===== src/rtl/serial_frame_tx.sv =====
// serial_frame_tx: sends a byte as one 11-bit frame (start, 8 data LSB first, parity, stop) with a one-entry holding buffer.
// Build option: define PARITY_ODD_EN for odd parity; the default build sends even parity.
module serial_frame_tx #(
    parameter int unsigned IDLE_GAP = 0
) (
    input  logic       SYNCED_CLK,
    input  logic       RST,
    input  logic [7:0] TX_DATA,
    input  logic       TX_VALID,
    output logic       TX_READY,
    output logic       SDATA,
    output logic       BUSY,
    output logic       FRAME_DONE
);
    localparam int unsigned DATA_W    = 8;
    localparam int unsigned BIT_CNT_W = 4;
    localparam int unsigned GAP_CNT_W = 4;
    localparam int unsigned SEL_W     = 3;
    localparam logic [BIT_CNT_W-1:0] STOP_IDX   = BIT_CNT_W'(10);
    localparam logic [BIT_CNT_W-1:0] PARITY_IDX = BIT_CNT_W'(9);
    localparam logic [BIT_CNT_W-1:0] LAST_DATA  = BIT_CNT_W'(8);
    localparam logic [GAP_CNT_W-1:0] GAP_LOAD   = GAP_CNT_W'(IDLE_GAP);

    typedef enum logic [1:0] {
        IDLE  = 2'd0,
        SHIFT = 2'd1,
        GAP   = 2'd2
    } state_t;

    state_t                state_q, state_d;
    logic [BIT_CNT_W-1:0]  bit_cnt_q, bit_cnt_d;
    logic [GAP_CNT_W-1:0]  gap_cnt_q, gap_cnt_d;
    logic [DATA_W-1:0]     shreg_q, shreg_d;
    logic [DATA_W-1:0]     buf_q, buf_d;
    logic                  buf_full_q, buf_full_d;
    logic                  sdata_d;
    logic                  frame_done_d;
    logic                  busy_d;
    logic                  accept;

    function automatic logic parity_of(input logic [DATA_W-1:0] b);
`ifdef PARITY_ODD_EN
        parity_of = ~(^b);
`else
        parity_of = ^b;
`endif
    endfunction

    // Line level for bit position idx of a frame carrying byte b.
    function automatic logic frame_bit(input logic [DATA_W-1:0] b, input logic [BIT_CNT_W-1:0] idx);
        logic [SEL_W-1:0] sel;
        sel = SEL_W'(idx - BIT_CNT_W'(1));
        if (idx == '0)
            frame_bit = 1'b0;
        else if (idx <= LAST_DATA)
            frame_bit = b[sel];
        else if (idx == PARITY_IDX)
            frame_bit = parity_of(b);
        else
            frame_bit = 1'b1;
    endfunction

    // TX_READY is the registered image of an empty buffer, so accept never collides with a drain.
    assign accept = TX_VALID & TX_READY;

    // Next-state, datapath and registered-output values.
    always_comb begin
        state_d      = state_q;
        bit_cnt_d    = bit_cnt_q;
        gap_cnt_d    = gap_cnt_q;
        shreg_d      = shreg_q;
        buf_d        = buf_q;
        buf_full_d   = buf_full_q;
        sdata_d      = 1'b1;

        unique case (state_q)
            IDLE: begin
                if (buf_full_q) begin
                    state_d    = SHIFT;
                    bit_cnt_d  = '0;
                    shreg_d    = buf_q;
                    buf_full_d = 1'b0;
                    sdata_d    = 1'b0;
                end else if (accept) begin
                    state_d   = SHIFT;
                    bit_cnt_d = '0;
                    shreg_d   = TX_DATA;
                    sdata_d   = 1'b0;
                end
            end
            SHIFT: begin
                if (bit_cnt_q != STOP_IDX) begin
                    bit_cnt_d = bit_cnt_q + BIT_CNT_W'(1);
                    sdata_d   = frame_bit(shreg_q, bit_cnt_d);
                end else if (IDLE_GAP != 0) begin
                    state_d   = GAP;
                    gap_cnt_d = GAP_LOAD;
                end else if (buf_full_q) begin
                    bit_cnt_d  = '0;
                    shreg_d    = buf_q;
                    buf_full_d = 1'b0;
                    sdata_d    = 1'b0;
                end else begin
                    state_d = IDLE;
                end
            end
            GAP: begin
                if (gap_cnt_q > GAP_CNT_W'(1)) begin
                    gap_cnt_d = gap_cnt_q - GAP_CNT_W'(1);
                end else if (buf_full_q) begin
                    state_d    = SHIFT;
                    bit_cnt_d  = '0;
                    gap_cnt_d  = '0;
                    shreg_d    = buf_q;
                    buf_full_d = 1'b0;
                    sdata_d    = 1'b0;
                end else begin
                    state_d   = IDLE;
                    gap_cnt_d = '0;
                end
            end
            default: begin
                state_d = IDLE;
            end
        endcase

        // Accepts outside the IDLE bypass land in the holding buffer.
        if (accept && (state_q != IDLE)) begin
            buf_d      = TX_DATA;
            buf_full_d = 1'b1;
        end

        frame_done_d = (state_d == SHIFT) && (bit_cnt_d == STOP_IDX);
        busy_d       = (state_d != IDLE) || buf_full_d;
    end

    // State and output registers; reset is synchronous.
    always_ff @(posedge SYNCED_CLK) begin
        if (!RST) begin
            state_q    <= IDLE;
            bit_cnt_q  <= '0;
            gap_cnt_q  <= '0;
            shreg_q    <= '0;
            buf_q      <= '0;
            buf_full_q <= 1'b0;
            SDATA      <= 1'b1;
            BUSY       <= 1'b0;
            FRAME_DONE <= 1'b0;
            TX_READY   <= 1'b1;
        end else begin
            state_q    <= state_d;
            bit_cnt_q  <= bit_cnt_d;
            gap_cnt_q  <= gap_cnt_d;
            shreg_q    <= shreg_d;
            buf_q      <= buf_d;
            buf_full_q <= buf_full_d;
            SDATA      <= sdata_d;
            BUSY       <= busy_d;
            FRAME_DONE <= frame_done_d;
            TX_READY   <= !buf_full_d;
        end
    end

endmodule


===== config.mk =====
export PLATFORM = ihp-sg13g2
export DESIGN_NAME = serial_frame_tx
export DESIGN_NICKNAME = d
export VERILOG_FILES = /design/src/rtl/serial_frame_tx.sv
export SDC_FILE = /design/constraint.sdc
export NUM_CORES = 1
export LEC_CHECK = 0
export BUFFER_PORTS_ARGS = -buffer_cell sg13g2_buf_2
export CORE_MARGIN = 35
export CORE_UTILIZATION = 56
export DETAILED_ROUTE_END_ITERATION = 12
export PLACE_DENSITY_LB_ADDON = 0.1
export SYNTH_ARGS = -nofsm -noshare
export SYNTH_HDL_FRONTEND = slang
export SYNTH_SLANG_ARGS = --single-unit

===== constraint.sdc =====
create_clock -name SYNCED_CLK -period 3.2 [get_ports SYNCED_CLK]
set_clock_uncertainty 0.2 [all_clocks]
set_input_delay 0.32 -clock SYNCED_CLK [delete_from_list [all_inputs] [get_ports SYNCED_CLK]]
set_output_delay 0.32 -clock SYNCED_CLK [all_outputs]
set_load 0.1 [all_outputs]

=== Word-level counts from Yosys, hierarchy flattened ===
Cells that the tools add are included.

* Register bits after elaboration: 31
* Output and inout bits: 4
* Memory bits (read-only): 0
* Memories: 0
* Latch bits: 0
* Input bits: 11
* Logic and storage cells: 72
* Bits in writable memories: 0

* $mul: 0
* $lt $le $gt $ge: 3
* Muxes and demuxes: 35
* Equal/unequal tests: 9
* Shift operators: 0
* Bitwise gates (word level): 1
* Reductions and logical operators: 11
* $add $sub $neg: 3
* Div/mod/pow operators: 0

{| class="wikitable"
|+ Operator list
! operator !! count
|-
| 2-to-1 mux 8 bit || 5
|-
| 2-to-1 mux 4 bit || 6
|-
| one-hot mux 8 bit (3 select lines) || 1
|-
| 2-to-1 mux 1 bit || 13
|-
| one-hot mux 4 bit (3 select lines) || 1
|-
| 2-to-1 mux 2 bit || 5
|-
| equality test 4 bit (second input constant) || 2
|-
| XOR reduction 8 bit || 1
|-
| one-hot mux 1 bit (3 select lines) || 2
|-
| one-hot mux 2 bit (3 select lines) || 1
|-
| adder 4 x 1 -> 4 bit (second input constant) || 1
|-
| equality test 2 x 1 -> 1 bit (second input constant) || 2
|-
| greater-than comparator 4 x 1 -> 1 bit (second input constant) || 1
|-
| <= comparator 4 bit (second input constant) || 1
|-
| zero test 4 bit || 1
|-
| less-than comparator 3 x 4 -> 1 bit (second input constant) || 1
|-
| inequality test 2 bit (second input constant) || 2
|-
| inequality test 4 bit (second input constant) || 1
|-
| AND reduction 4 bit || 1
|-
| nonzero test 2 bit || 2
|-
| subtractor 4 x 1 -> 4 bit (second input constant) || 1
|-
| binary-select mux 1 bit (select 3 bit) || 1
|-
| inequality test 3 bit (second input constant) || 1
|-
| nonzero test 3 bit || 1
|-
| 7 further kinds || 8
|}

=== Longest topological paths before layout ===
Gate-level depths: netlist (run 1).

* Depth in word-level cells: 8
* Gate-level depth with buffers: 7
* Gate-level depth less buffers: 6

=== Worst setup path after synthesis (run 1) ===
Ideal clock, no wire load.

* Path type: register to register
* Start: reg TX_READY
* End: reg FRAME_DONE
* Arrival time: 1.249 ns
* Cell stages (with the launch flop): 6
* Path slack: 1.623 ns
* Library setup time: 0.128 ns
* Cell sequence: dfrbpq_1 nand2_1 a21oi_1 nor2_1 a221oi_1 nor4_1

* Word-level cells in the longest chain between the ends: 6
* Elaborated cells between the ends (all ways): 10

{| class="wikitable"
|+ Ends and longest elaborated chain
! element !! RTL line !! RTL
|-
| start: declaration || 10 || <nowiki>output logic TX_READY,</nowiki>
|-
| start signal: assignment || 160 || <nowiki>TX_READY <= !buf_full_d;</nowiki>
|-
| bitwise AND 1 bit (*) || 64 || <nowiki>assign accept = TX_VALID & TX_READY;</nowiki>
|-
| 2-to-1 mux 4 bit or 2-to-1 mux 2 bit (tied branches) || 84 || <nowiki>end else if (accept) begin</nowiki>
|-
| 2-to-1 mux 4 bit or 2-to-1 mux 2 bit (tied branches) || 78 || <nowiki>if (buf_full_q) begin</nowiki>
|-
| one-hot mux 4 bit (3 select lines) or one-hot mux 2 bit (3 select lines) (tied branches) || 76 || <nowiki>unique case (state_q)</nowiki>
|-
| equality test 4 bit or equality test 2 x 1 -> 1 bit (tied branches) || 133 || <nowiki>frame_done_d = (state_d == SHIFT) && (bit_cnt_d == STOP_IDX);</nowiki>
|-
| logical AND 1 bit (*) || 133 ||
|-
| end signal: assignment || 159 || <nowiki>FRAME_DONE <= frame_done_d;</nowiki>
|-
| end: declaration || 13 || <nowiki>output logic FRAME_DONE</nowiki>
|}

Every way passes the cells marked *; elsewhere a longest branch is shown, timed or not.
A chain may end at the register's enable or synchronous reset.

=== Final worst setup path (run 1) ===
* Start: reg state_q[0]
* End: reg shreg_q[0]

* Word-level cells in the longest chain between the ends: 3
* Elaborated cells between the ends (all ways): 9

{| class="wikitable"
|+ Ends and longest elaborated chain
! element !! RTL line !! RTL
|-
| start: declaration || 30 || <nowiki>state_t state_q, state_d;</nowiki>
|-
| start signal: assignment || 151 || <nowiki>state_q <= state_d;</nowiki>
|-
| equality test 2 bit (tied with other cells) || 76 ||
|-
| inequality test 2 bit (no source line) (tied with other cells) || n/a ||
|-
| AND reduction 4 bit (no source line) || n/a ||
|-
| end signal: assignment || 154 || <nowiki>shreg_q <= shreg_d;</nowiki>
|-
| end: declaration || 33 || <nowiki>logic [DATA_W-1:0] shreg_q, shreg_d;</nowiki>
|}

Several ways; a longest one is shown, not always the timed one.

==> flow_summary.yaml, run 1 <==
clocking:
  cts_buffers: 9
  ctsHoldBuffers: 0
  clk_pin_slew_ns: 0.03
  cts_setup_buffers: 0
  cts_tree: "done"
  htreeDepth: 3
  clkSinkCount: 31
  clock_path_buffers: 2
  cts_resized: 0
  insertion_delay_ns: 0.22
  cts_root_buf: "buf_4"
pwr:
  powerDensity_nw_per_um2: 231
  irDropWorstVdd_v: 0.00172
  leakage_nw: 126
worst_setup_path:
  cpMaxStageDelayCell: "and3_1"
  slowest_delay_ns: 0.25
  critPathRequiredTime_ns: 3.09
  rrSetupSlack_ns: 1.73
  path_max_fanout: 8
  worst_r2r_path_depth: 6
  cp_cell_sequence: "buf_1 > nand2b_1 > and3_1 > mux2_1 > nand2_1 > a21oi_1"
  crit_path_start_kind: "flop"
  path_class: "reg -> reg"
  timing.rr.start: "state_q[0]$_SDFF_PN0_"
  arrival_ns: 1.36
  r2r_end: "shreg_q[0]$_SDFFE_PN0P_"
  worstSetupEndpointType: "flop"
synth:
  yosysTopAreaCellShare_pct: 47.9
  synth_cells: 200
  yosysSeqAreaShare_pct: 47.9
  yosys_warnings: 1
  postSynthAreaPerCell_um2: 15.8
  ys_top_cells_by_area: "dfrbpq_1, a21oi_1, o21ai_1"
  synth_top_cell_by_area: "dfrbpq_1"
  synth_seq_cells: 31
  synth_cell_types: 28
  synth_area_um2: 3170
timing:
  fmax_ghz: 0.680
  worst_slew_pin_slew_ns: 0.312
  drv_slew: 0
  setup_violations: 0
  relSlewSlack_pct: 87.5
  drv_fanout: 0
  timing.hold.ws_ns: 0.0760
  fin_crit_ns: 1.47
  grt_setup_unrepaired: "no"
  finalCritPeriodShare_pct: 45.9
  hold_viol_final: 0
  fin_setup_tns_ns: 0
floorplan:
  die-area_um2: 21100
  start_util_pct: 58.9
  ios: 15
  die_y_um: 145
  row_count: 19
  coreArea_um2: 5380
  taps: 0
  die_width_um: 145
placement:
  port_buffers: 14
  routabilityCongestion: 0.480
  hpwlAfterDp_mm: 4.38
layout:
  fin_nets: 270
  antenna_cells: 0
  areaGrowthSynthToFinish_pct: 14.9
  drive_gt1_share_pct: 9.69
  nFillCells: 262
route:
  num_vias: 1485
  routed-wl-metal4_um: 218
  drt_wl_total_mm: 5.44
  drc: 0
  wl_per_cell_um: 21.1
  drtIter0Drc: 92
  drt-metal2-wl_mm: 2.98
  drtAntennaViolNets: 0
  wl_metal3_mm: 2.24
  drt-pass1-iter-count: 4
  vias_per_cell: 5.76
global_routing:
  overflow: 0
  grt_pass1_wl_mm: 8.82
  track_usage_pct: 3.68
  grt_max_degree: 9
  grt_pass1_vias: 1519
  antenna_found_initial: 0
run:
  maxCapViolations: 0
run_status:
  outcome: "finished, final reports clean"
min_path:
  hold_path_depth: 3
  worstHoldStart: "RST"
  min_to: "state_q[1]$_SDFF_PN0_"
  hold_path.class: "in -> reg"
critical path: cells and delay by family (launching register included):
kind / cells / cell delay, ns
DFF: 1 / 0.19
buffers and inverters: 1 / 0.15
muxes: 1 / 0.18
and+or+nand+nor: 3 / 0.53
AOI/OAI and AO/OA: 1 / 0.08
power breakdown:
group,internal [mW],switching (mW),total (mW)
registers,0.543,0.00829,0.551
clock network,0.103,0.0854,0.189
logic,0.0426,0.0594,0.102
placed cells by master (no fill, tap or decap), types with 3 or more instances in the layout:
cell type   n
dfrbpq_1   31
tiehi      31
a21oi_1    27
nand2_1    21
o21ai_1    19
nand2b_1   15
nor2_1     15
buf_2      14
buf_1      13
inv_1      10
nor2b_1     9
mux2_1      9
buf_4       9
xnor2_1     7
nor3_1      5
nand3_1     5
a221oi_1    3
routing by layer:
layer / part of all wire, % / vias up / global-route usage [%]
Metal5: 0 / - / 0
Metal4: 4.0 / 0 / 0
Metal2: 55 / 648 / 9.49
Metal3: 41 / 44 / 5.63
Metal1: - / 793 / -
area by class of cell:
cell class / instances / area, um2 / area share (%)
Clock inverter: 1 / 5.44 / 0.149
Tie cell: 31 / 225 / 6.18
Timing Repair Buffer: 27 / 221 / 6.08
Clock buffer: 9 / 131 / 3.59
Multi-Input combinational cell: 150 / 1490 / 41.0
Inverter: 9 / 49.0 / 1.35
Sequential cell: 31 / 1520 / 41.7
flip-flops by register name, indices dropped and copies added, names as in the netlist:
| name | count |
|---|---|
| BUSY | 1 |
| TX_READY | 1 |
| gap_cnt_q | 4 |
| state_q | 2 |
| bit_cnt_q | 4 |
| SDATA | 1 |
| shreg_q | 8 |
| buf_full_q | 1 |
| buf_q | 8 |
| FRAME_DONE | 1 |
cells by family after synthesis:
| family | share of synthesized area, % |
|---|---|
| AND/OR/NAND/NOR | 21.8 |
| AO/OA/AOI/OAI | 15.2 |
| flip-flops | 47.9 |
| buffers and inverters | 4.81 |
| multiplexers | 6.35 |
| XOR/XNOR | 3.66 |
| other | 0.229 |
cells in the mapped netlist, drive strengths merged:
| cell type | number |
|---|---|
| nand2 | 21 |
| buf | 9 |
| nor2 | 16 |
| nor2b | 9 |
| and2 | 2 |
| nand4 | 2 |
| a22oi | 2 |
| nand2b | 15 |
| xor2 | 1 |
| dfrbpq | 31 |
| nand3 | 5 |
| and3 | 1 |
| nor3 | 6 |
| inv | 9 |
| xnor2 | 7 |
| mux2 | 9 |
| or2 | 2 |
| tiehi | 1 |
| mux4 | 1 |
| a21oi | 27 |
| o21ai | 19 |
| or3 | 1 |
| nor4 | 1 |
| a221oi | 3 |
worst max-delay path by stage:
stage / from / end / slack, ns / cells past startpoint
after floorplan: TX_READY$_SDFF_PN1_ / FRAME_DONE$_SDFF_PN0_ / 1.62 / 5
after global placement: TX_VALID / FRAME_DONE$_SDFF_PN0_ / 1.82 / 6
after detailed placement: state_q[0]$_SDFF_PN0_ / shreg_q[0]$_SDFFE_PN0P_ / 1.76 / 6
after CTS: state_q[0]$_SDFF_PN0_ / shreg_q[0]$_SDFFE_PN0P_ / 1.74 / 6
after global routing: state_q[0]$_SDFF_PN0_ / shreg_q[0]$_SDFFE_PN0P_ / 1.64 / 6
final: state_q[0]$_SDFF_PN0_ / shreg_q[0]$_SDFFE_PN0P_ / 1.73 / 6
per-stage QoR:
stage | cells | area [um2] | utilization, % | setup WS, ns | power, mW
6_report | 258 | 3640 | 67.7 | 1.73 | 0.842
5_1_grt | 258 | 3640 | 67.7 | 1.64 | 0.874
4_1_cts | 258 | 3640 | 67.7 | 1.74 | 0.850
3_5_place_dp | 248 | 3510 | 65.2 | 1.76 | 0.658
3_3_place_gp | 248 | 3510 | 65.2 | 1.82 | 0.654
2_1_floorplan | 230 | 3390 | - | 1.62 | 0.638
Note: power is estimated with default switching activity, not from simulation.
==> run 2, diff against run 1 <==
==> constraint.sdc (replaced) <==
create_clock -name SYNCED_CLK -period 1.48 [get_ports SYNCED_CLK]
set_clock_uncertainty 0.2 [all_clocks]
set_input_delay 0.148 -clock SYNCED_CLK [delete_from_list [all_inputs] [get_ports SYNCED_CLK]]
set_output_delay 0.148 -clock SYNCED_CLK [all_outputs]
set_load 0.1 [all_outputs]
==> run 2 against run 1 <==
- clock power increased to 2.5 times the previous value
- via count increased by 3.4%
- maximum frequency increased by 4.7%
- critical path depth decreased by 1
- largest cell class unchanged
- global-route usage decreased by 0.12 points
- final area increased by 6.1%
==> flow_summary.yaml, run 2 (synthesis results as in run 1) <==
run_status:
  outcome: "finished, final reports clean"
global_routing:
  grt_pass1_vias: 1472
  overflow: 0
  grt_pass1_wl_mm: 8.81
  track_usage_pct: 3.55
  grt_max_degree: 9
  antenna_found_initial: 0
placement:
  port_buffers: 14
  routabilityCongestion: 0.480
  dpl.cell_count: 251
  hpwlAfterDp_mm: 4.20
layout:
  top_regs: "buf_q x8, shreg_q x8"
  final_cell_mix: "tiehi, dfrbpq_1, a21oi_1"
  final_common_cell: "tiehi"
  fin_nets: 282
  layout.cells.non_filler: 276
  drive_gt1_share_pct: 9.78
  areaGrowthSynthToFinish_pct: 21.9
  antenna_cells: 0
floorplan:
  ios: 15
  coreArea_um2: 5380
  die_width_um: 145
  start_util_pct: 58.9
  row_count: 19
  die_y_um: 145
  die-area_um2: 21100
  taps: 0
min_path:
  hold_path.class: "reg -> reg"
  hold_path_depth: 2
route:
  vias_per_cell: 5.57
  wl_per_cell_um: 19.9
  drt-pass1-iter-count: 4
  drt_wl_total_mm: 5.49
  drtAntennaViolNets: 0
  drc: 0
  num_vias: 1536
  drtIter0Drc: 65
worst_setup_path:
  path_class: "reg -> reg"
  path_max_fanout: 8
  worstSetupEndpointType: "flop"
  crit_path_start_kind: "flop"
  critPathRequiredTime_ns: 1.37
  worst_r2r_path_depth: 5
  arrival_ns: 1.29
timing:
  relSlewSlack_pct: 87.1
  grt_setup_unrepaired: "no"
  worst_slew_pin_slew_ns: 0.323
  fin_setup_tns_ns: 0
  drv_slew: 0
  setup_violations: 0
  fmax_ghz: 0.712
  finalCritPeriodShare_pct: 94.9
  hold_viol_final: 0
  drv_fanout: 0
  fin_crit_ns: 1.40
pwr:
  p_total_mw: 1.90
  leakage_nw: 114
  irDropWorstVdd_v: 0.00440
  powerDensity_nw_per_um2: 492
run:
  maxCapViolations: 0
clocking:
  cts_root_buf: "buf_4"
  clock_path_buffers: 2
  clkSinkCount: 31
  htreeDepth: 3
  clk_pin_slew_ns: 0.04
  cts_setup_buffers: 0
  cts_tree: "done"
  insertion_delay_ns: 0.22
  cts_buffers: 9
run 2: report_power, final:
group	internal (mW)	switching [mW]
Clock	0.269	0.204
Combinational	0.106	0.130
Sequential	1.17	0.0179
run 2: path summary, 6_finish.rpt:
check	startpoint	endpoint	slack, ns
setup / recovery	state_q[1]$_SDFF_PN0_	shreg_q[4]$_SDFFE_PN0P_	0.08
hold / removal	buf_q[2]$_SDFFE_PN0P_	buf_q[2]$_SDFFE_PN0P_	0.11
setup reg to reg	state_q[1]$_SDFF_PN0_	shreg_q[4]$_SDFFE_PN0P_	0.08
hold reg to reg	buf_q[2]$_SDFFE_PN0P_	buf_q[2]$_SDFFE_PN0P_	0.11
run 2: worst max-delay path: stages (launching register included):
cell and delay, ns:
dfrbpq_1 0.25, nand2b_1 0.18, and3_1 0.30, mux2_1 0.17
nand2_1 0.07, a21oi_1 0.10
run 2: final cells by class:
type / instances / area (um2)
Clock inverter: 1 / 5.44
Clock buffer: 15 / 174
Tie cell: 31 / 225
Timing Repair Buffer: 39 / 390
Sequential cell: 31 / 1520
Inverter: 9 / 49.0
Multi-Input combinational cell: 150 / 1500
Fill cell: 254 / 1520
run 2: metrics by stage:
stage	util [%]	instance area (um2)	hold WS, ns	setup WS [ns]
6_report	71.8	3860	0.110	0.0756
5_1_grt	71.8	3860	0.127	0.00893
4_1_cts	71.7	3860	0.113	0.0806
3_5_place_dp	65.6	3530	0.102	0.0940
3_3_place_gp	65.6	3530	0.0949	0.126
2_1_floorplan	-	3390	0.0395	0.107
run 2: timing repair:
item,4_1_cts,5_1_grt
hold buffers,9,0
gates resized for setup,0,1
endpoints found under the hold margin,14,0
endpoints found under the setup margin,0,1
run 2: per-layer routing:
layer   routed length, um  up-vias  GRT usage, %
Metal1                  -      821             -
Metal2               3080      672          9.30
Metal3               2220       43          5.33
Metal4                188        0             0
Metal5                  0        -             0
==> run 3, diff against run 2 <==
--- a/config.mk
+++ b/config.mk
@@ -6,8 +6,10 @@
 export NUM_CORES = 1
 export LEC_CHECK = 0
 export BUFFER_PORTS_ARGS = -buffer_cell sg13g2_buf_2
+export CELL_PAD_IN_SITES_DETAIL_PLACEMENT = 2
+export CELL_PAD_IN_SITES_GLOBAL_PLACEMENT = 2
 export CORE_MARGIN = 35
-export CORE_UTILIZATION = 56
+export CORE_UTILIZATION = 39
 export DETAILED_ROUTE_END_ITERATION = 12
 export PLACE_DENSITY_LB_ADDON = 0.1
 export SYNTH_ARGS = -nofsm -noshare
==> run 3 against run 2 <==
- final area fell by 0.23%
- sequential share of layout area rose by 0.093 points
- setup slack improved by 0.056 ns
- combinational power rose by 4%
- utilization fell by 22 points
- first-iteration DRC count fell by 14%
- global-route usage rose by 0.21 points
- cell count fell by 0.72%
- maximum frequency rose by 4.1%
- count of clock-buffer cells in the layout did not move
- register-to-register slack improved by 0.06 ns
- wire length rose by 24%
- critical endpoint is now gap_cnt_q[2]$_SDFFE_PN0P_
- highest routed layer is now Metal3
==> flow_summary.yaml, run 3 (synthesis results as in run 1) <==
clocking:
  clk_pin_slew_ns: 0.04
  htreeDepth: 3
  cts_setup_buffers: 0
  clkSinkCount: 31
  cts_buffers: 9
  cts_tree: "done"
  cts_root_buf: "buf_4"
  clock_path_buffers: 2
  insertion_delay_ns: 0.23
route:
  drtAntennaViolNets: 0
  drt_wl_total_mm: 6.79
  drtIter0Drc: 56
  drc: 0
  wl_per_cell_um: 24.8
  drt-pass1-iter-count: 4
  num_vias: 1518
  vias_per_cell: 5.54
worst_setup_path:
  worstSetupEndpointType: "flop"
  critPathRequiredTime_ns: 1.38
  worst_r2r_path_depth: 6
  cp_cell_sequence: "nand2b_1 > buf_1 > nor3_1 > nor2b_1 > a21oi_1 > nor2_1"
  cpMaxStageDelayCell: "dfrbpq_1"
  slowest_delay_ns: 0.26
  path_class: "reg -> reg"
  path_max_fanout: 7
  arrival_ns: 1.25
  crit_path_start_kind: "flop"
layout:
  areaGrowthSynthToFinish_pct: 21.6
  nFillCells: 512
  drive_gt1_share_pct: 11.3
  top_regs: "buf_q x8, shreg_q x8"
  final_common_cell: "tiehi"
  fin_nets: 280
  antenna_cells: 0
  final_cell_mix: "tiehi, dfrbpq_1, a21oi_1"
  layout.cells.non_filler: 274
global_routing:
  overflow: 0
  grt_pass1_wl_mm: 11.0
  grt_max_degree: 9
  grt_pass1_vias: 1723
  antenna_found_initial: 0
  track_usage_pct: 3.76
pwr:
  powerDensity_nw_per_um2: 499
  irDropWorstVdd_v: 0.00479
  p_total_mw: 1.92
  leakage_nw: 257
floorplan:
  taps: 0
  ios: 15
  coreArea_um2: 7800
  die_y_um: 160
  die-area_um2: 25600
  die_width_um: 160
  row_count: 23
  start_util_pct: 40.6
timing:
  setup_slack_ns: 0.131
  worst_slew_pin_slew_ns: 0.339
  relSlewSlack_pct: 86.5
  grt_setup_unrepaired: "no"
  fmax_ghz: 0.742
  setup_violations: 0
  fin_setup_tns_ns: 0
  finalCritPeriodShare_pct: 91.1
  drv_fanout: 0
  drv_slew: 0
  fin_crit_ns: 1.35
  timing.hold.ws_ns: 0.114
  hold_viol_final: 0
run:
  maxCapViolations: 0
run_status:
  outcome: "finished, final reports clean"
placement:
  routabilityCongestion: 0.490
  dp_slack_ns: 0.0859
  dpl.cell_count: 249
  hpwlAfterDp_mm: 5.15
  port_buffers: 14
min_path:
  hold_path_depth: 2
  hold_path.class: "reg -> reg"
==> run 3: changes by cell type in the layout (fill, tap and decap cells not counted) <==
cell	change
buf_2	+3
and3_1	-1
and3_2	+1
buf_1	-5
==> run 3: final timing paths <==
check | slack [ns] | from | to
worst max-delay path | 0.13 | state_q[1]$_SDFF_PN0_ | gap_cnt_q[2]$_SDFFE_PN0P_
worst min-delay path | 0.11 | buf_q[4]$_SDFFE_PN0P_ | buf_q[4]$_SDFFE_PN0P_
worst max register to register | 0.13 | state_q[1]$_SDFF_PN0_ | gap_cnt_q[2]$_SDFFE_PN0P_
worst min register to register | 0.11 | buf_q[4]$_SDFFE_PN0P_ | buf_q[4]$_SDFFE_PN0P_
==> run 3: layout make-up <==
class / count / area, um2 / share of cell area (%)
sequential: 31 / 1520 / 39.5
clock buffer: 15 / 174 / 4.52
inverter: 9 / 49.0 / 1.27
multi-input combinational: 150 / 1500 / 38.9
tie: 31 / 225 / 5.84
clock inverter: 1 / 5.44 / 0.141
timing repair buffer: 37 / 381 / 9.89
==> run 3: metrics by stage <==
stage	util [%]	area, um2
6_report	49.4	3850
3_5_place_dp	45.1	3520
5_1_grt	49.4	3850
4_1_cts	49.3	3840
3_3_place_gp	45.1	3520
2_1_floorplan	-	3390
==> run 3: repair_timing <==
action                     CTS  global route
hold endpoints to repair    14             0
gates resized for setup      0             3
setup endpoints to repair    0             5
hold buffers                 9             0
==> run 3: routing by layer <==
layer   global-route usage, %  vias to the layer above  wire (um)
Metal5                      0                        -          0
Metal4                      0                        0          0
Metal3                   5.59                        0       2750
Metal2                   9.92                      701       4040
Metal1                      -                      817          -
==> run 3: critical path: cells and delay by family, from the launching register on <==
| kind | cells | cell delay (ns) |
|---|---|---|
| AOI/OAI and AO/OA | 1 | 0.08 |
| buffers and inverters | 1 | 0.13 |
| DFF | 1 | 0.26 |
| and+or+nand+nor | 4 | 0.56 |
==> run 3: power by group <==
| group | internal (mW) | total (mW) | switching, mW |
|---|---|---|---|
| Clock | 0.269 | 0.483 | 0.213 |
| Combinational | 0.107 | 0.246 | 0.139 |
| Sequential | 1.17 | 1.19 | 0.0193 |
| Total | 1.55 | 1.92 | 0.372 |
